Note: the PDK is modified. The flow below ran on IHP SG13G2 with a modified .lib file, in which the cells' delays, pin capacitances and power were randomly rescaled. The results are therefore not those of the original IHP SG13G2. The other PDK files (.lef, .gds, wire RC) are unchanged.

<file path="src/rtl/gpio_bus_responder_pkg.sv">
// Shared definitions for the GPIO bus responder: register offsets and address decode.
package gpio_bus_responder_pkg;

  localparam logic [1:0] OFF_OUT   = 2'd0;
  localparam logic [1:0] OFF_IN    = 2'd1;
  localparam logic [1:0] OFF_EDGE  = 2'd2;
  localparam logic [1:0] OFF_IRQEN = 2'd3;

  localparam int unsigned BUS_W = 32;

  // Block occupies one 16-byte window; only addr[31:4] take part in the match.
  function automatic logic addr_hit(input logic [BUS_W-1:0] addr,
                                    input logic [BUS_W-1:0] base);
    return ((addr ^ base) & 32'hFFFF_FFF0) == '0;
  endfunction

endpackage

</file>
<file path="src/rtl/sync_chain.sv">
// Multibit input synchroniser: STAGES flops in series, synchronous reset to zero.
module sync_chain #(
  parameter int unsigned WIDTH  = 8,
  parameter int unsigned STAGES = 2
) (
  input  logic             clk,
  input  logic             reset,
  input  logic [WIDTH-1:0] d_i,
  output logic [WIDTH-1:0] q_o
);

  logic [STAGES-1:0][WIDTH-1:0] stage_q, stage_d;

  always_comb begin
    stage_d = {stage_q[STAGES-2:0], d_i};
  end

  always_ff @(posedge clk) begin
    if (reset) begin
      stage_q <= '0;
    end else begin
      stage_q <= stage_d;
    end
  end

  assign q_o = stage_q[STAGES-1];

endmodule

</file>
<file path="src/rtl/gpio_bus_responder.sv">
// Memory-mapped GPIO: output register, synchronised inputs, sticky rising-edge
// flags with write-one-to-clear, and a per-bit enabled level interrupt.
module gpio_bus_responder
  import gpio_bus_responder_pkg::*;
#(
  parameter logic [31:0] BASE_ADDR   = 32'h1001_0000,
  parameter int unsigned GPIO_W      = 8,
  parameter int unsigned SYNC_STAGES = 2
) (
  input  logic              clk,
  input  logic              reset,
  input  logic [31:0]       addr_i,
  input  logic              wr_en_i,
  input  logic [31:0]       wdata_i,
  output logic [31:0]       rdata_o,
  output logic              hit_o,
  input  logic [GPIO_W-1:0] pins_i,
  output logic [GPIO_W-1:0] pins_o,
  output logic              irq_o
);

  logic [GPIO_W-1:0] out_q, out_d;
  logic [GPIO_W-1:0] irqen_q, irqen_d;
  logic [GPIO_W-1:0] edge_q, edge_d;
  logic [GPIO_W-1:0] prev_q, prev_d;
  logic              irq_q, irq_d;

  logic [GPIO_W-1:0] sync;
  logic [GPIO_W-1:0] rise;
  logic [GPIO_W-1:0] clr;
  logic [1:0]        off;
  logic              wr;

  // Byte lanes and upper store bits have no meaning for this block.
  logic unused_bus;
  assign unused_bus = ^{addr_i[1:0], wdata_i};

  sync_chain #(
    .WIDTH  (GPIO_W),
    .STAGES (SYNC_STAGES)
  ) u_sync (
    .clk   (clk),
    .reset (reset),
    .d_i   (pins_i),
    .q_o   (sync)
  );

  assign hit_o = addr_hit(addr_i, BASE_ADDR);
  assign off   = addr_i[3:2];
  assign wr    = wr_en_i & hit_o;
  assign rise  = sync & ~prev_q;

  always_comb begin
    out_d   = out_q;
    irqen_d = irqen_q;
    clr     = '0;
    if (wr) begin
      case (off)
        OFF_OUT:   out_d   = wdata_i[GPIO_W-1:0];
        OFF_IN:    ;
        OFF_EDGE:  clr     = wdata_i[GPIO_W-1:0];
        OFF_IRQEN: irqen_d = wdata_i[GPIO_W-1:0];
      endcase
    end
    // A rising edge in the same cycle as its clear keeps the flag set.
    edge_d = (edge_q & ~clr) | rise;
    prev_d = sync;
    irq_d  = |(edge_q & irqen_q);
  end

  always_ff @(posedge clk) begin
    if (reset) begin
      out_q   <= '0;
      irqen_q <= '0;
      edge_q  <= '0;
      prev_q  <= '0;
      irq_q   <= 1'b0;
    end else begin
      out_q   <= out_d;
      irqen_q <= irqen_d;
      edge_q  <= edge_d;
      prev_q  <= prev_d;
      irq_q   <= irq_d;
    end
  end

  always_comb begin
    rdata_o = '0;
    if (hit_o) begin
      case (off)
        OFF_OUT:   rdata_o = 32'(out_q);
        OFF_IN:    rdata_o = 32'(sync);
        OFF_EDGE:  rdata_o = 32'(edge_q);
        OFF_IRQEN: rdata_o = 32'(irqen_q);
      endcase
    end
  end

  assign pins_o = out_q;
  assign irq_o  = irq_q;

endmodule
</file>
<file path="config.mk">
export PLATFORM = ihp-sg13g2
export DESIGN_NAME = gpio_bus_responder
export DESIGN_NICKNAME = d
export VERILOG_FILES = /design/src/rtl/gpio_bus_responder_pkg.sv /design/src/rtl/sync_chain.sv /design/src/rtl/gpio_bus_responder.sv
export SDC_FILE = /design/constraint.sdc
export NUM_CORES = 1
export LEC_CHECK = 0
export BUFFER_PORTS_ARGS = -buffer_cell sg13g2_buf_2
export CORE_ASPECT_RATIO = 0.5
export CORE_MARGIN = 20
export CORE_UTILIZATION = 25
export CTS_CLUSTER_SIZE = 4
export DETAILED_ROUTE_END_ITERATION = 12
export LIB_FILES = /design/modified/sg13g2_stdcell_typ_1p20V_25C.lib
export PLACE_DENSITY = 0.49
export SYNTH_ARGS = -nofsm -noshare
export SYNTH_HDL_FRONTEND = slang
export SYNTH_SLANG_ARGS = --single-unit
export TNS_END_PERCENT = 100
</file>
<file path="constraint.sdc">
create_clock -name clk -period 1 [get_ports clk]
set_clock_uncertainty 0.1 [all_clocks]
set_input_delay 0.1 -clock clk [delete_from_list [all_inputs] [get_ports clk]]
set_output_delay 0.1 -clock clk [all_outputs]
set_load 0.02 [all_outputs]
</file>
<file path="ihp-sg13g2_excerpts/config.mk">
# From ihp-sg13g2/config.mk (excerpt)
# The design's config.mk overrides what is set with ?=.
export DONT_USE_CELLS += \
sg13g2_lgcp_1 \
sg13g2_sighold \
sg13g2_slgcp_1 \
sg13g2_dfrbp_2
export MIN_ROUTING_LAYER    ?= Metal2
export MAX_ROUTING_LAYER    ?= Metal5
</file>
<file path="ihp-sg13g2_excerpts/tech.lef">
# From ihp-sg13g2/lef/sg13g2_tech.lef (excerpt)
LAYER Metal1
  TYPE ROUTING ;
  DIRECTION HORIZONTAL ;
  PITCH 0.42 ;
  WIDTH 0.16 ;
END Metal1
LAYER Metal2
  TYPE ROUTING ;
  DIRECTION VERTICAL ;
  PITCH 0.48 ;
  WIDTH 0.20 ;
END Metal2
LAYER Metal3
  TYPE ROUTING ;
  DIRECTION HORIZONTAL ;
  PITCH 0.42 ;
  WIDTH 0.20 ;
END Metal3
LAYER Metal4
  TYPE ROUTING ;
  DIRECTION VERTICAL ;
  PITCH 0.48 ;
  WIDTH 0.20 ;
END Metal4
LAYER Metal5
  TYPE ROUTING ;
  DIRECTION HORIZONTAL ;
  PITCH 0.42 ;
  WIDTH 0.20 ;
END Metal5
# From ihp-sg13g2/lef/sg13g2_stdcell.lef (excerpt)
SITE CoreSite
  CLASS CORE ;
  SIZE 0.48 BY 3.78 ;
END CoreSite
</file>
<file path="ihp-sg13g2_excerpts/setRC.tcl">
# From ihp-sg13g2/setRC.tcl (excerpt)
# Resistance in kohm and capacitance in pF, per um of wire. Final timing uses extracted values instead.
set_layer_rc -layer Metal2 -resistance 2.53519E-03 -capacitance 1.69121E-04
set_layer_rc -layer Metal3 -resistance 1.54329E-03 -capacitance 1.82832E-04
set_layer_rc -layer Metal4 -resistance 6.31424E-04 -capacitance 1.66454E-04
set_layer_rc -layer Metal5 -resistance 6.84051E-04 -capacitance 8.57431E-05
set_wire_rc -signal -resistance 2.07259E-03 -capacitance 1.73072E-04
set_wire_rc -clock -resistance 2.48603E-03 -capacitance 1.44812E-04
</file>
<file path="ihp-sg13g2_excerpts/modified/cells.lib">
/* modified .lib: these are not the original PDK's values */
/* Excerpt of the modified library that the flow read. It holds, for a selection of cell families,
   the type with the most instances after synthesis (run 1). Some cells of the worst setup path
   after layout (run 1) are included. Some of that path's arcs have their delay table, with only the
   index points near the path's slews and loads. The other tables are samples, cut to their first
   index points. Everything else is left out. */
/* /design/modified/sg13g2_stdcell_typ_1p20V_25C.lib (modified) */
library (sg13g2_stdcell_typ_1p20V_25C) {
  delay_model : table_lookup;
  capacitive_load_unit (1,pf);
  leakage_power_unit : "1pW";
  time_unit : "1ns";
  voltage_unit : "1V";
  nom_voltage : 1.2;
  power_lut_template (POWER_7x7ds1) {
    variable_1 : input_transition_time;
    variable_2 : total_output_net_capacitance;
  }
  lu_table_template (TIMING_DELAY_7x7ds1) {
    variable_1 : input_net_transition;
    variable_2 : total_output_net_capacitance;
  }
  power_lut_template (passive_POWER_7x1ds1) {
    variable_1 : input_transition_time;
  }
  cell (sg13g2_a221oi_1) {
    area : 14.5152;
    cell_leakage_power : 170.484;
    pin (Y) {
      direction : "output";
      function : "!((A1*A2)+(B1*B2)+C1)";
      max_capacitance : 0.3;
      timing () {
        related_pin : "A1";
        timing_sense : negative_unate;
        timing_type : combinational;
        cell_rise (TIMING_DELAY_7x7ds1) {
          index_1 ("0.0186, 0.0966, 0.174");
          index_2 ("0.001, 0.0234, 0.039");
          values ( \
            "0.0555308, 0.159822, 0.231359", \
            "0.0702712, 0.175656, 0.247371", \
            "0.0805017, 0.187592, 0.259459" \
          );
        }
      }
    }
    pin (A1) {
      direction : "input";
      capacitance : 0.00269956;
    }
    pin (A2) {
      direction : "input";
      capacitance : 0.00273225;
    }
    pin (B1) {
      direction : "input";
      capacitance : 0.00266132;
    }
    pin (B2) {
      direction : "input";
      capacitance : 0.00274874;
    }
    pin (C1) {
      direction : "input";
      capacitance : 0.00259887;
    }
  }
  cell (sg13g2_and2_1) {
    area : 9.072;
    cell_leakage_power : 125.225;
    pin (X) {
      direction : "output";
      function : "(A*B)";
      max_capacitance : 0.3;
      timing () {
        related_pin : "A";
        timing_sense : positive_unate;
        timing_type : combinational;
        cell_rise (TIMING_DELAY_7x7ds1) {
          index_1 ("0.0186, 0.0966");
          index_2 ("0.001, 0.0234, 0.039");
          values ( \
            "0.0583418, 0.118872, 0.157331", \
            "0.0866687, 0.148056, 0.186447" \
          );
        }
      }
    }
    pin (A) {
      direction : "input";
      capacitance : 0.00185607;
    }
    pin (B) {
      direction : "input";
      capacitance : 0.00185137;
    }
  }
  cell (sg13g2_buf_1) {
    area : 7.2576;
    cell_leakage_power : 71.7061;
    pin (X) {
      direction : "output";
      function : "A";
      max_capacitance : 0.3;
    }
    pin (A) {
      direction : "input";
      capacitance : 0.00230866;
    }
  }
  cell (sg13g2_buf_2) {
    area : 9.072;
    pin (X) {
      direction : "output";
      function : "A";
      max_capacitance : 0.6;
      timing () {
        related_pin : "A";
        timing_sense : positive_unate;
        timing_type : combinational;
        cell_rise (TIMING_DELAY_7x7ds1) {
          index_1 ("0.0186, 0.0966");
          index_2 ("0.001, 0.0468, 0.078");
          values ( \
            "0.0420512, 0.0946515, 0.127475", \
            "0.0701313, 0.123542, 0.15633" \
          );
        }
        cell_fall (TIMING_DELAY_7x7ds1) {
          index_1 ("0.0186, 0.0966, 0.174");
          index_2 ("0.001, 0.0468");
          values ( \
            "0.0457858, 0.091926", \
            "0.0729965, 0.120112", \
            "0.0908865, 0.13943" \
          );
        }
      }
    }
    pin (A) {
      direction : "input";
      capacitance : 0.00267165;
    }
  }
  cell (sg13g2_dfrbpq_1) {
    area : 48.9888;
    cell_leakage_power : 265.468;
    pin (Q) {
      direction : "output";
      function : "IQ";
      max_capacitance : 0.3;
      timing () {
        related_pin : "CLK";
        timing_sense : non_unate;
        timing_type : rising_edge;
        cell_rise (TIMING_DELAY_7x7ds1) {
          index_1 ("0.0186, 0.0966");
          index_2 ("0.001, 0.0234, 0.039");
          values ( \
            "0.142244, 0.201616, 0.241034", \
            "0.176434, 0.236329, 0.275852" \
          );
        }
      }
    }
    pin (CLK) {
      direction : "input";
      capacitance : 0.00274198;
      internal_power () {
        rise_power (passive_POWER_7x1ds1) {
          index_1 ("0.0186, 0.0966");
          values ( \
            "0.0112677, 0.0108737" \
          );
        }
      }
    }
    pin (D) {
      direction : "input";
      capacitance : 0.00140542;
    }
    pin (RESET_B) {
      direction : "input";
      capacitance : 0.00503579;
    }
    ff (IQ,IQN) {
      clear : "RESET_B'";
      clocked_on : "CLK";
      next_state : "D";
    }
  }
  cell (sg13g2_inv_1) {
    area : 5.4432;
    cell_leakage_power : 37.8019;
    pin (Y) {
      direction : "output";
      function : "!(A)";
      max_capacitance : 0.3;
      timing () {
        related_pin : "A";
        timing_sense : negative_unate;
        timing_type : combinational;
        cell_rise (TIMING_DELAY_7x7ds1) {
          index_1 ("0.0186, 0.0966, 0.174");
          index_2 ("0.001, 0.0234, 0.039");
          values ( \
            "0.0141896, 0.0585789, 0.0884145", \
            "0.027485, 0.0878915, 0.118916", \
            "0.0341269, 0.111111, 0.145754" \
          );
        }
      }
    }
    pin (A) {
      direction : "input";
      capacitance : 0.00301082;
    }
  }
  cell (sg13g2_mux2_1) {
    area : 18.144;
    cell_leakage_power : 263.583;
    pin (X) {
      direction : "output";
      function : "(!S*A0)+(S*A1)";
      max_capacitance : 0.3;
      timing () {
        related_pin : "A0";
        timing_sense : positive_unate;
        timing_type : combinational;
        cell_rise (TIMING_DELAY_7x7ds1) {
          index_1 ("0.0186, 0.0966");
          index_2 ("0.001, 0.0234");
          values ( \
            "0.0381036, 0.0721638", \
            "0.0552318, 0.0894524" \
          );
        }
      }
      internal_power () {
        related_pin : "S";
        rise_power (POWER_7x7ds1) {
          index_1 ("0.0186, 0.0966");
          index_2 ("0.001, 0.0234");
          values ( \
            "0.00825986, 0.00860621", \
            "0.00817674, 0.00850552" \
          );
        }
      }
    }
    pin (A0) {
      direction : "input";
      capacitance : 0.00197419;
    }
    pin (A1) {
      direction : "input";
      capacitance : 0.00204807;
    }
    pin (S) {
      direction : "input";
      capacitance : 0.00358572;
    }
  }
  cell (sg13g2_nand2b_1) {
    area : 9.072;
    cell_leakage_power : 78.457;
    pin (Y) {
      direction : "output";
      function : "!(!A_N*B)";
      max_capacitance : 0.3;
    }
    pin (A_N) {
      direction : "input";
      capacitance : 0.00172648;
    }
    pin (B) {
      direction : "input";
      capacitance : 0.00232953;
    }
  }
  cell (sg13g2_nand4_1) {
    area : 10.8864;
    pin (Y) {
      direction : "output";
      function : "!(A*B*C*D)";
      max_capacitance : 0.3;
      timing () {
        related_pin : "D";
        timing_sense : negative_unate;
        timing_type : combinational;
        cell_fall (TIMING_DELAY_7x7ds1) {
          index_1 ("0.0186, 0.0966, 0.174");
          index_2 ("0.001, 0.0234, 0.039");
          values ( \
            "0.0580694, 0.182623, 0.268407", \
            "0.0761558, 0.202989, 0.289026", \
            "0.08855, 0.219405, 0.305819" \
          );
        }
      }
    }
    pin (A) {
      direction : "input";
      capacitance : 0.00221069;
    }
    pin (B) {
      direction : "input";
      capacitance : 0.00231796;
    }
    pin (C) {
      direction : "input";
      capacitance : 0.00233238;
    }
    pin (D) {
      direction : "input";
      capacitance : 0.00230949;
    }
  }
  cell (sg13g2_nor2b_1) {
    area : 9.072;
    cell_leakage_power : 85.9703;
    pin (Y) {
      direction : "output";
      function : "!(A+!B_N)";
      max_capacitance : 0.3;
      internal_power () {
        related_pin : "B_N";
        rise_power (POWER_7x7ds1) {
          index_1 ("0.0186, 0.0966");
          index_2 ("0.001, 0.0234, 0.039");
          values ( \
            "0.00480242, 0.00498652, 0.00497338", \
            "0.00469276, 0.00492841, 0.00503152" \
          );
        }
      }
    }
    pin (A) {
      direction : "input";
      capacitance : 0.00225108;
    }
    pin (B_N) {
      direction : "input";
      capacitance : 0.00174477;
    }
  }
  cell (sg13g2_nor4_2) {
    area : 21.7728;
    pin (Y) {
      direction : "output";
      function : "!(A+B+C+D)";
      max_capacitance : 0.6;
      timing () {
        related_pin : "A";
        timing_sense : negative_unate;
        timing_type : combinational;
        cell_rise (TIMING_DELAY_7x7ds1) {
          index_1 ("0.0186, 0.0966");
          index_2 ("0.001, 0.0468, 0.078");
          values ( \
            "0.0722826, 0.250974, 0.370821", \
            "0.088829, 0.267878, 0.388155" \
          );
        }
      }
    }
    pin (A) {
      direction : "input";
      capacitance : 0.00443434;
    }
    pin (B) {
      direction : "input";
      capacitance : 0.00440221;
    }
    pin (C) {
      direction : "input";
      capacitance : 0.00436749;
    }
    pin (D) {
      direction : "input";
      capacitance : 0.00426116;
    }
  }
  cell (sg13g2_tiehi) {
    area : 7.2576;
    cell_leakage_power : 58.0661;
    pin (L_HI) {
      direction : "output";
      function : "1";
    }
  }
}
</file>
Results with the modified .lib:
Use of the excerpt's cells after synthesis (run 1).
Instances and area: nor2b_1 (number 51, total area 462.7 um2); dfrbpq_1 (number 49, total area 2400.5 um2); buf_1 (number 29, total area 210.5 um2); mux2_1 (number 16, total area 290.3 um2); and2_1 (number 16, total area 145.2 um2); nand2b_1 (number 9, total area 81.6 um2); inv_1 (number 9, total area 49.0 um2); a221oi_1 (number 8, total area 116.1 um2); nor4_2 (number 4, total area 87.1 um2); buf_2 (number 3, total area 27.2 um2); nand4_1 (number 2, total area 21.8 um2); tiehi (number 1, total area 7.3 um2); other types (8) (number 25, total area 487.9 um2); total (number 222, total area 4387.1 um2).

Slew, load and delay along the final worst setup path (run 1). Loads are pin plus wire capacitance. Wire resistance can move a delay away from a plain table lookup.

Kind: input to output. Input arrival: 0.1000 ns.

Arc by arc: buf_2 (timing arc A->X, edge in and out fall->fall, input wire delay 0.0000 ns, input transition 0.0001 ns, load 0.0069 pF, arc delay 0.0452 ns); nor4_2 (timing arc A->Y, edge in and out fall->rise, input wire delay 0.0001 ns, input transition 0.0173 ns, load 0.0030 pF, arc delay 0.0800 ns); nand4_1 (timing arc D->Y, edge in and out rise->fall, input wire delay 0.0000 ns, input transition 0.0572 ns, load 0.0040 pF, arc delay 0.0836 ns); buf_2 (timing arc A->X, edge in and out fall->fall, input wire delay 0.0000 ns, input transition 0.0569 ns, load 0.0222 pF, arc delay 0.0805 ns); nor3_2 (timing arc B->Y, edge in and out fall->rise, input wire delay 0.0003 ns, input transition 0.0349 ns, load 0.0083 pF, arc delay 0.0668 ns); buf_2 (timing arc A->X, edge in and out rise->rise, input wire delay 0.0001 ns, input transition 0.0639 ns, load 0.0242 pF, arc delay 0.0849 ns); and2_1 (timing arc A->X, edge in and out rise->rise, input wire delay 0.0006 ns, input transition 0.0449 ns, load 0.0069 pF, arc delay 0.0838 ns); buf_2 (timing arc A->X, edge in and out rise->rise, input wire delay 0.0001 ns, input transition 0.0357 ns, load 0.0224 pF, arc delay 0.0727 ns).

Arrival time: 0.6991 ns. Data required time: 0.8000 ns. Slack: 0.1009 ns.

Results with the modified .lib:
==> impl_metrics.env, run 1 <==
export IMPL_die_x_um=227
export IMPL_clock_path_buffers=2
export IMPL_worst_setup_path_end_kind="output pin"
export IMPL_cts_tree="done"
export IMPL_cts_made_buffers=9
export IMPL_synth_cell_types=20
export IMPL_maxCapViolations=0
export IMPL_synth_cells=222
export IMPL_crit_path_start_kind="input port"
export IMPL_grt_ovfl_total=0
export IMPL_initial_utilization_pct=25.9
export IMPL_syn_mean_instance_area_um2=19.8
export IMPL_routabilityCongestion=0.577
export IMPL_coreArea_um2=16900
export IMPL_grt_pass1_wl_mm=13.7
export IMPL_antenna_cells=0
export IMPL_drtPass1Iterations=4
export IMPL_setup_tns_ns=0
export IMPL_clkSinkCount=49
export IMPL_synth_ff_type="dfrbpq_1"
export IMPL_max_freq_mhz=1110
export IMPL_worstPathArrival_ns=0.70
export IMPL_drcViolationCount=0
export IMPL_route_metal3_wl_mm=4.26
export IMPL_portBuffers=66
export IMPL_routed_via_density=4.70
export IMPL_wire_per_inst_um=25.3
export IMPL_clock_latency_ns=0.13
export IMPL_drive_gt1_share_pct=23.4
export IMPL_top_level_ports=117
export IMPL_cpPeakStageDelay_ns=0.08
export IMPL_synth_seq_area_share_pct=54.7
export IMPL_p_leak_uw=0.701
export IMPL_finalMaxSlewViolations=0
export IMPL_drtIter0Drc=72
export IMPL_nNetsFinal=438
export IMPL_clkTransAtPathRegs_ns=0.02
export IMPL_antenna_found_initial=0
export IMPL_use_metal4_pct=0
export IMPL_grt_setup_unrepaired="false"
export IMPL_ys_ff_latch=49
export IMPL_tightest_slew_ns=0.113
export IMPL_path_common_cell="buf_2"
export IMPL_synth_top_area_cell="dfrbpq_1"
export IMPL_yosys_warnings=1
export IMPL_outcome="completed"
export IMPL_htreeDepth=3
export IMPL_die_area_um2=30400
export IMPL_fin_crit_sh_pct=89.9
export IMPL_critPathKind="input port to output pin"
export IMPL_fin_crit_ns=0.899
export IMPL_max_slew_margin_rel_pct=95.5
export IMPL_ys_top_cells_by_area="dfrbpq_1 (55%), nor2b_1 (11%), mux4_1 (6.9%)"
export IMPL_yosysTopAreaCellShare_pct=54.7
export IMPL_slowest_stage="nor4_2"
export IMPL_antenna_left=0
export IMPL_rows=24
export IMPL_nFillCells=1103
export IMPL_min_path_type="input port to flip-flop"
export IMPL_clock_tree_root_cell="buf_8"
export IMPL_grt_util_all_layers_pct=4.10
export IMPL_wl_metal4_um=27
export IMPL_gr_usage_metal2_pct=9.90
export IMPL_grtUsagemetal3_pct=6.87
export IMPL_syn_to_final_growth_pct=31.6
export IMPL_p_total_uw=3950
export IMPL_cp_cell_sequence="buf_2 -> nor4_2 -> nand4_1 -> buf_2 -> nor3_2 -> buf_2 -> and2_1 -> buf_2"
export IMPL_wl_metal2_mm=5.03
export IMPL_p_per_area_nw_per_um2=684
export IMPL_setup_viol=0
export IMPL_ir_drop_uv=9990
export IMPL_critPathRequiredTime_ns=0.80
export IMPL_n_tap_cell=0
export IMPL_die_h_um=134
export IMPL_finalHoldViolCount=0
export IMPL_cp_max_fo=5
export IMPL_wl_mm=9.31
export IMPL_grt_max_degree=9
export IMPL_drv_fanout=0
export IMPL_top_usage_layer="Metal2"
export IMPL_vias=1729
export IMPL_dp_hpwl_mm=7.50
export IMPL_syn_cell_area_um2=4390
export IMPL_grt_pass1_vias=1937
==> report_power, final <==
part / internal [µW] / switching [µW]
clock: 400 / 514
sequential: 2770 / 15.0
combinational: 117 / 131
total: 3290 / 660
==> state kept, by name, indices dropped and copies added (netlist names) <==
name            count
prev_q              8
edge_q              8
irqen_q             8
u_sync.stage_d      8
pins_o              8
irq_o               1
u_sync.q_o          8
==> layout by cell type, fill, tap and decap left out <==
master	n
a221oi_1	8
tiehi	49
mux4_1	8
nor4_2	4
mux2_1	16
buf_2	70
nand4_1	2
nand2_1	2
buf_4	2
dlygate4sd3_1	8
buf_1	13
nor3_2	1
nand3_1	2
nor4_1	5
buf_8	9
nor2b_1	51
nand2b_1	9
tielo	24
a22oi_1	4
inv_1	16
dfrbpq_1	49
and2_1	16
==> per-layer routing <==
metal   vias up  share of wire [%]
Metal5        -                  0
Metal4        0               0.29
Metal3        6                 46
Metal2      729                 54
Metal1      994                  -
==> critical path, delay by kind of cell <==
| family | cells | cell delay, ns |
|---|---|---|
| buffers and inverters | 4 | 0.28 |
| AND/OR/NAND/NOR | 4 | 0.31 |
==> synthesized netlist by cell type, types with 3 or more instances <==
cell       n
a221oi_1   8
a22oi_1    4
and2_1    16
buf_1     29
buf_2      3
dfrbpq_1  49
inv_1      9
mux2_1    16
mux4_1     8
nand2b_1   9
nor2b_1   51
nor4_1     5
nor4_2     4
==> cell families (layout without fill, tap and decap cells) <==
family / Yosys count / in the layout / share of synthesized area [%]
AO/OA/AOI/OAI: 12 / 12 / 3.64
buffers and inverters: 43 / 118 / 7.20
flip-flops: 49 / 49 / 54.7
multiplexers: 24 / 24 / 13.6
other: 2 / 73 / 0.331
AND/OR/NAND/NOR: 92 / 92 / 20.6
==> final cells by class <==
class | instances | area (µm²) | area share, %
Sequential cell | 49 | 2400 | 41.6
Timing Repair Buffer | 93 | 889 | 15.4
Clock inverter | 7 | 38.1 | 0.660
Clock buffer | 9 | 212 | 3.68
Multi-Input combinational cell | 128 | 1660 | 28.7
Tie cell | 73 | 530 | 9.17
Inverter | 9 | 49.0 | 0.848
==> path summary, 6_finish.rpt <==
kind | startpoint | end | slack [ns] | depth (start not counted)
worst min-delay path | wdata_i[4] | edge_q[4]$_SDFF_PP0_ | 0.04 | 3
worst max-delay path | addr_i[5] | rdata_o[3] | 0.10 | 8
worst max register to register | u_sync.q_o[7]$_SDFF_PP0_ | edge_q[7]$_SDFF_PP0_ | 0.43 | 3
worst min register to register | u_sync.stage_d[11]$_SDFF_PP0_ | u_sync.q_o[3]$_SDFF_PP0_ | 0.11 | 1
==> what timing repair did <==
action / CTS / global route
resized for setup: 0 / 3
endpoints found under the hold margin: 8 / 0
hold buffers: 8 / 0
endpoints found under the setup margin: 0 / 8
setup buffers: 0 / 1
==> metrics by stage <==
step	worst slack (ns)	hold WS, ns	instances	cell area (µm²)	util (%)
2_1_floorplan	0.180	0.0666	293	4900	-
4_1_cts	0.0249	0.0269	367	5760	34.0
5_1_grt	0.0195	0.0245	368	5780	34.1
6_report	0.101	0.0375	368	5780	34.1
3_5_place_dp	0.0287	0.106	343	5380	31.8
3_3_place_gp	0.0251	0.107	343	5380	31.8
Power figures use the tool's default switching activity.
==> run 2, diff against run 1 <==
Clock period 1 ns to 0.85 ns, I/O delays scaled along.
Results with the modified .lib:
==> impl_metrics.env, run 2 (synthesis results as in run 1) <==
export IMPL_outcome="complete, but fails checks"
export IMPL_failed_checks="negative setup slack"
export IMPL_cts_made_buffers=9
export IMPL_cp_max_fo=5
export IMPL_wl_mm=9.49
export IMPL_max_freq_mhz=1180
export IMPL_drtPass1Iterations=4
export IMPL_grt_ovfl_total=0
export IMPL_worstPathArrival_ns=0.67
export IMPL_drv_fanout=0
export IMPL_clkTransAtPathRegs_ns=0.02
export IMPL_n_tap_cell=0
export IMPL_clock_latency_ns=0.13
export IMPL_drtIter0Drc=59
export IMPL_setup_viol=1
export IMPL_fin_crit_ns=0.850
export IMPL_routabilityCongestion=0.575
export IMPL_critPathRequiredTime_ns=0.66
export IMPL_finalCoreUtilization_pct=35.6
export IMPL_top_level_ports=117
export IMPL_multi_input_area_um2=1690
export IMPL_finalMaxSlewViolations=0
export IMPL_mostFrequentLayoutCells="buf_2 (64), nor2b_1 (51), dfrbpq_1 (49), tiehi (49), tielo (24)"
export IMPL_dp_hpwl_mm=7.65
export IMPL_layout_setup_ws_ns=-0.000465
export IMPL_die_h_um=134
export IMPL_rows=24
export IMPL_initial_utilization_pct=25.9
export IMPL_cpPeakStageDelay_ns=0.10
export IMPL_finalHoldViolCount=0
export IMPL_critPathKind="input port to output pin"
export IMPL_clock_path_buffers=2
export IMPL_path_common_cell="buf_2"
export IMPL_grt_util_all_layers_pct=4.29
export IMPL_drive_gt1_share_pct=24.6
export IMPL_max_slew_margin_rel_pct=95.2
export IMPL_die_x_um=227
export IMPL_clkSinkCount=49
export IMPL_antenna_cells=0
export IMPL_cp_top_family="simple AND/OR/NAND/NOR gates"
export IMPL_r2r_slack_ns=0.27
export IMPL_grt_pass1_wl_mm=14.6
export IMPL_coreArea_um2=16900
export IMPL_tightest_slew_ns=0.120
export IMPL_fin_crit_sh_pct=100
export IMPL_antenna_found_initial=0
export IMPL_worst_path_buf_inv=4
export IMPL_crit_path_start_kind="input port"
export IMPL_clock_tree_root_cell="buf_8"
export IMPL_regArea_um2=2400
export IMPL_syn_to_final_growth_pct=37.4
export IMPL_cts_tree="done"
export IMPL_grt_pass1_vias=2015
export IMPL_placed_cells=347
export IMPL_grt_setup_unrepaired="true"
export IMPL_nFillCells=1090
export IMPL_antenna_left=0
export IMPL_cp_cell_sequence="buf_2 -> nor4_2 -> nand3_1 -> buf_4 -> nor3_2 -> buf_2 -> and2_1 -> buf_2"
export IMPL_fin_cells=374
export IMPL_final_common_cell="buf_2"
export IMPL_worst_setup_path_end_kind="output pin"
export IMPL_grt_max_degree=9
export IMPL_nNetsFinal=444
export IMPL_slowest_stage="nor4_2"
export IMPL_min_path_type="input port to flip-flop"
export IMPL_wire_per_inst_um=25.4
export IMPL_ir_drop_uv=3160
export IMPL_p_per_area_nw_per_um2=773
export IMPL_htreeDepth=3
export IMPL_drcViolationCount=0
export IMPL_portBuffers=66
export IMPL_vias=1770
export IMPL_die_area_um2=30400
export IMPL_routed_via_density=4.73
export IMPL_maxCapViolations=0
export IMPL_p_leak_uw=0.690
## run 2: cell types whose count changed in the layout (fill, tap and decap cells not counted)
cell	before	now
nand2_2	0	1
nor4_2	4	7
nor4_1	5	2
nand2_1	2	1
buf_16	0	2
buf_2	70	64
buf_1	13	16
buf_8	9	15
dlygate4sd3_1	8	9
## run 2: worst paths after layout
kind,startpoint,end,cells after the start
min,wdata_i[7],edge_q[7]$_SDFF_PP0_,3
min reg2reg,u_sync.stage_d[13]$_SDFF_PP0_,u_sync.q_o[5]$_SDFF_PP0_,1
max,addr_i[31],rdata_o[3],8
max reg2reg,u_sync.q_o[1]$_SDFF_PP0_,edge_q[1]$_SDFF_PP0_,3
## run 2: power by group
group,internal (µW),switching (µW)
Combinational,151,157
Sequential,3260,17.4
Clock,471,603
## run 2: worst register-to-register path, stage delays in order (launching register included)
cell and delay, ns:
dfrbpq_1 0.17, nand2b_1 0.06, and2_1 0.07, a221oi_1 0.06
## run 2: metal layers
metal   share of wire (%)  global-route usage, %  vias up  wire length [µm]
Metal2                 55                   10.7      752              5260
Metal3                 44                   6.96       10              4200
Metal5                  0                      0        -                 0
Metal1                  -                      -     1008                 -
Metal4               0.34                      0        0                32
## run 2: what timing repair did
item | CTS | global route
pin swaps | 6 | 1
setup buffers | 2 | 0
cloned | 0 | 0
hold buffers | 9 | 0
endpoints found under the setup margin | 9 | 14
hold endpoints to repair | 9 | 0
gates resized for setup | 9 | 2
## run 2: area by class of cell
| class | count | share of cell area (%) |
|---|---|---|
| multi-input combinational | 128 | 28.1 |
| sequential | 49 | 39.8 |
| tie | 73 | 8.79 |
| timing repair buffer | 99 | 18.3 |
| clock buffer | 9 | 3.52 |
| inverter | 9 | 0.813 |
| clock inverter | 7 | 0.632 |
## run 2: metrics by stage
stage	cell area [µm²]	TNS (ns)	hold slack (ns)	setup slack [ns]	power, µW
2_1_floorplan	4900	0	0.0516	0.0596	3500
3_3_place_gp	5460	-0.574	0.0959	-0.0435	3560
3_5_place_dp	5460	-0.802	0.0979	-0.0496	3570
4_1_cts	6000	-0.00994	0.0133	-0.00994	4700
5_1_grt	6030	-0.451	0.0142	-0.0731	4840
6_report	6030	-0.000465	0.0234	-0.000465	4660
==> run 3, diff against run 2 <==
Settings changed: ABC_AREA from default to 1.
Results with the modified .lib:
==> impl_metrics.env, run 3 <==
export IMPL_synthTopCellsByCount="dfrbpq_1 (49), nor2b_1 (29), a21oi_1 (27)"
export IMPL_nNetsFinal=501
export IMPL_finalMaxSlewViolations=0
export IMPL_grt_setup_unrepaired="false"
export IMPL_drv_fanout=0
export IMPL_fin_crit_sh_pct=91.2
export IMPL_yosysTopAreaCellShare_pct=53.5
export IMPL_critPathKind="input port to flip-flop"
export IMPL_clock_path_buffers=2
export IMPL_max_freq_mhz=1290
export IMPL_wire_per_inst_um=22.8
export IMPL_syn_cell_area_um2=4490
export IMPL_path_common_cell="buf_1"
export IMPL_drcViolationCount=0
export IMPL_p_total_uw=4630
export IMPL_critPathRequiredTime_ns=0.77
export IMPL_synth_cells=276
export IMPL_clock_tree_root_cell="buf_8"
export IMPL_p_per_area_nw_per_um2=776
export IMPL_drtIter0Drc=107
export IMPL_routabilityCongestion=0.496
export IMPL_synth_cell_types=23
export IMPL_synth_xor_area_share_pct=0
export IMPL_outcome="completed"
export IMPL_p_leak_uw=0.689
export IMPL_regArea_um2=2400
export IMPL_top_level_ports=117
export IMPL_die_h_um=135
export IMPL_ys_ff_latch=49
export IMPL_grt_util_all_layers_pct=4.28
export IMPL_worst_setup_path_end_kind="flip-flop"
export IMPL_grt_pass1_vias=2255
export IMPL_synthMuxAreaShare_pct=0
export IMPL_synth_compound_area_share_pct=14.6
export IMPL_mostFrequentLayoutCells="buf_2 (67), dfrbpq_1 (49), tiehi (49)"
export IMPL_finalHoldViolCount=0
export IMPL_cts_made_buffers=9
export IMPL_antenna_left=0
export IMPL_drive_gt1_share_pct=25.3
export IMPL_routed_via_density=4.86
export IMPL_dp_hpwl_mm=8.08
export IMPL_die_area_um2=30900
export IMPL_drtPass1Iterations=4
export IMPL_maxCapViolations=0
export IMPL_cts_setup_buffers=0
export IMPL_final_common_cell="buf_2"
export IMPL_clkTransAtPathRegs_ns=0.02
export IMPL_die_x_um=230
export IMPL_synth_comb_area_leader="simple AND/OR/NAND/NOR gates"
export IMPL_setup_viol=0
export IMPL_cpPeakStageDelay_ns=0.27
export IMPL_portBuffers=66
export IMPL_max_slew_margin_rel_pct=92.6
export IMPL_grt_ovfl_total=0
export IMPL_fin_crit_ns=0.775
export IMPL_setup_tns_ns=0
export IMPL_vias=2095
export IMPL_synth_top_area_cell="dfrbpq_1"
export IMPL_htreeDepth=3
export IMPL_cp_max_fo=8
export IMPL_n_tap_cell=0
export IMPL_slowest_stage="dlygate4sd3_1"
export IMPL_min_path_type="input port to flip-flop"
export IMPL_synth_seq_area_share_pct=53.5
export IMPL_wl_mm=9.84
export IMPL_multi_input_area_um2=1680
export IMPL_clock_latency_ns=0.13
export IMPL_antenna_found_initial=0
export IMPL_yosys_warnings=1
export IMPL_crit_path_start_kind="input port"
export IMPL_ys_top_cells_by_area="dfrbpq_1 (53%), nor2b_1 (5.9%), a21oi_1 (5.5%)"
export IMPL_tightest_slew_ns=0.186
export IMPL_coreArea_um2=17200
export IMPL_initial_utilization_pct=26.2
export IMPL_grt_pass1_wl_mm=14.8
export IMPL_clkSinkCount=49
export IMPL_syn_mean_instance_area_um2=16.3
export IMPL_nFillCells=1182
export IMPL_synth_simple_area_share_pct=22.6
export IMPL_antenna_cells=0
export IMPL_yosys_cell_count_top_type="dfrbpq_1"
export IMPL_syn_to_final_growth_pct=33.0
export IMPL_grt_max_degree=9
export IMPL_cts_tree="done"
export IMPL_synth_ff_type="dfrbpq_1"
export IMPL_ir_drop_uv=3530
export IMPL_finalCoreUtilization_pct=34.8
export IMPL_rows=24
export IMPL_worstPathArrival_ns=0.69
export IMPL_cp_cell_sequence="dlygate4sd3_1 -> buf_2 -> buf_1 -> buf_1 -> a21oi_1"
## run 3: cell type report
| class | count | area share, % |
|---|---|---|
| Clock buffer | 9 | 3.56 |
| Clock inverter | 7 | 0.638 |
| Inverter | 14 | 1.40 |
| Multi-Input combinational cell | 177 | 28.1 |
| Sequential cell | 49 | 40.2 |
| Tie cell | 73 | 8.87 |
| Timing Repair Buffer | 102 | 17.3 |
## run 3: critical path: cells and delay by family
family,cells,cell delay [ns]
AOI/OAI and AO/OA,1,0.05
buffers and inverters,4,0.57
## run 3: path summary, 6_finish.rpt
check	endpoint	from	slack, ns	cells past startpoint
setup / recovery	irq_o$_SDFF_PP0_	reset	0.07	5
hold reg to reg	u_sync.q_o[1]$_SDFF_PP0_	u_sync.stage_d[9]$_SDFF_PP0_	0.11	1
hold / removal	pins_o[0]$_SDFFE_PP0P_	wdata_i[0]	0.005	3
setup reg to reg	irq_o$_SDFF_PP0_	irqen_q[2]$_SDFFE_PP0P_	0.26	4
## run 3: logic make-up (layout without fill, tap and decap cells)
group	after synthesis	in the layout
AO/OA/AOI/OAI	68	68
buffers and inverters	48	132
flip-flops	49	49
other	2	73
AND/OR/NAND/NOR	109	109
## run 3: stage by stage
step                hold slack, ns  instances  setup slack, ns  cell area, µm²
finish                     0.00530        431           0.0747            5970
detailed placement          0.0970        399           0.0120            5450
global placement            0.0968        399           0.0282            5450
global route              0.000685        431           0.0331            5970
CTS                        0.00267        431          0.00923            5970
floorplan                   0.0337        347            0.120            5010
## run 3: report_power, final
group          total [µW]  internal [µW]  switching [µW]
sequential           3280           3260            15.4
combinational         299            116             182
clock                1060            470             587
## run 3: timing repair
item                       4_1_cts  5_1_grt
resized for setup                0        2
hold buffers                    16        0
hold endpoints to repair        23        0
setup endpoints to repair        0        8
## run 3: per-layer routing
metal / GRT usage, % / vias to the layer above / wire length (µm)
Metal1: - / 1191 / -
Metal2: 10.4 / 883 / 5370
Metal3: 7.08 / 19 / 4380
Metal4: 0 / 2 / 75
Metal5: 0 / - / 12
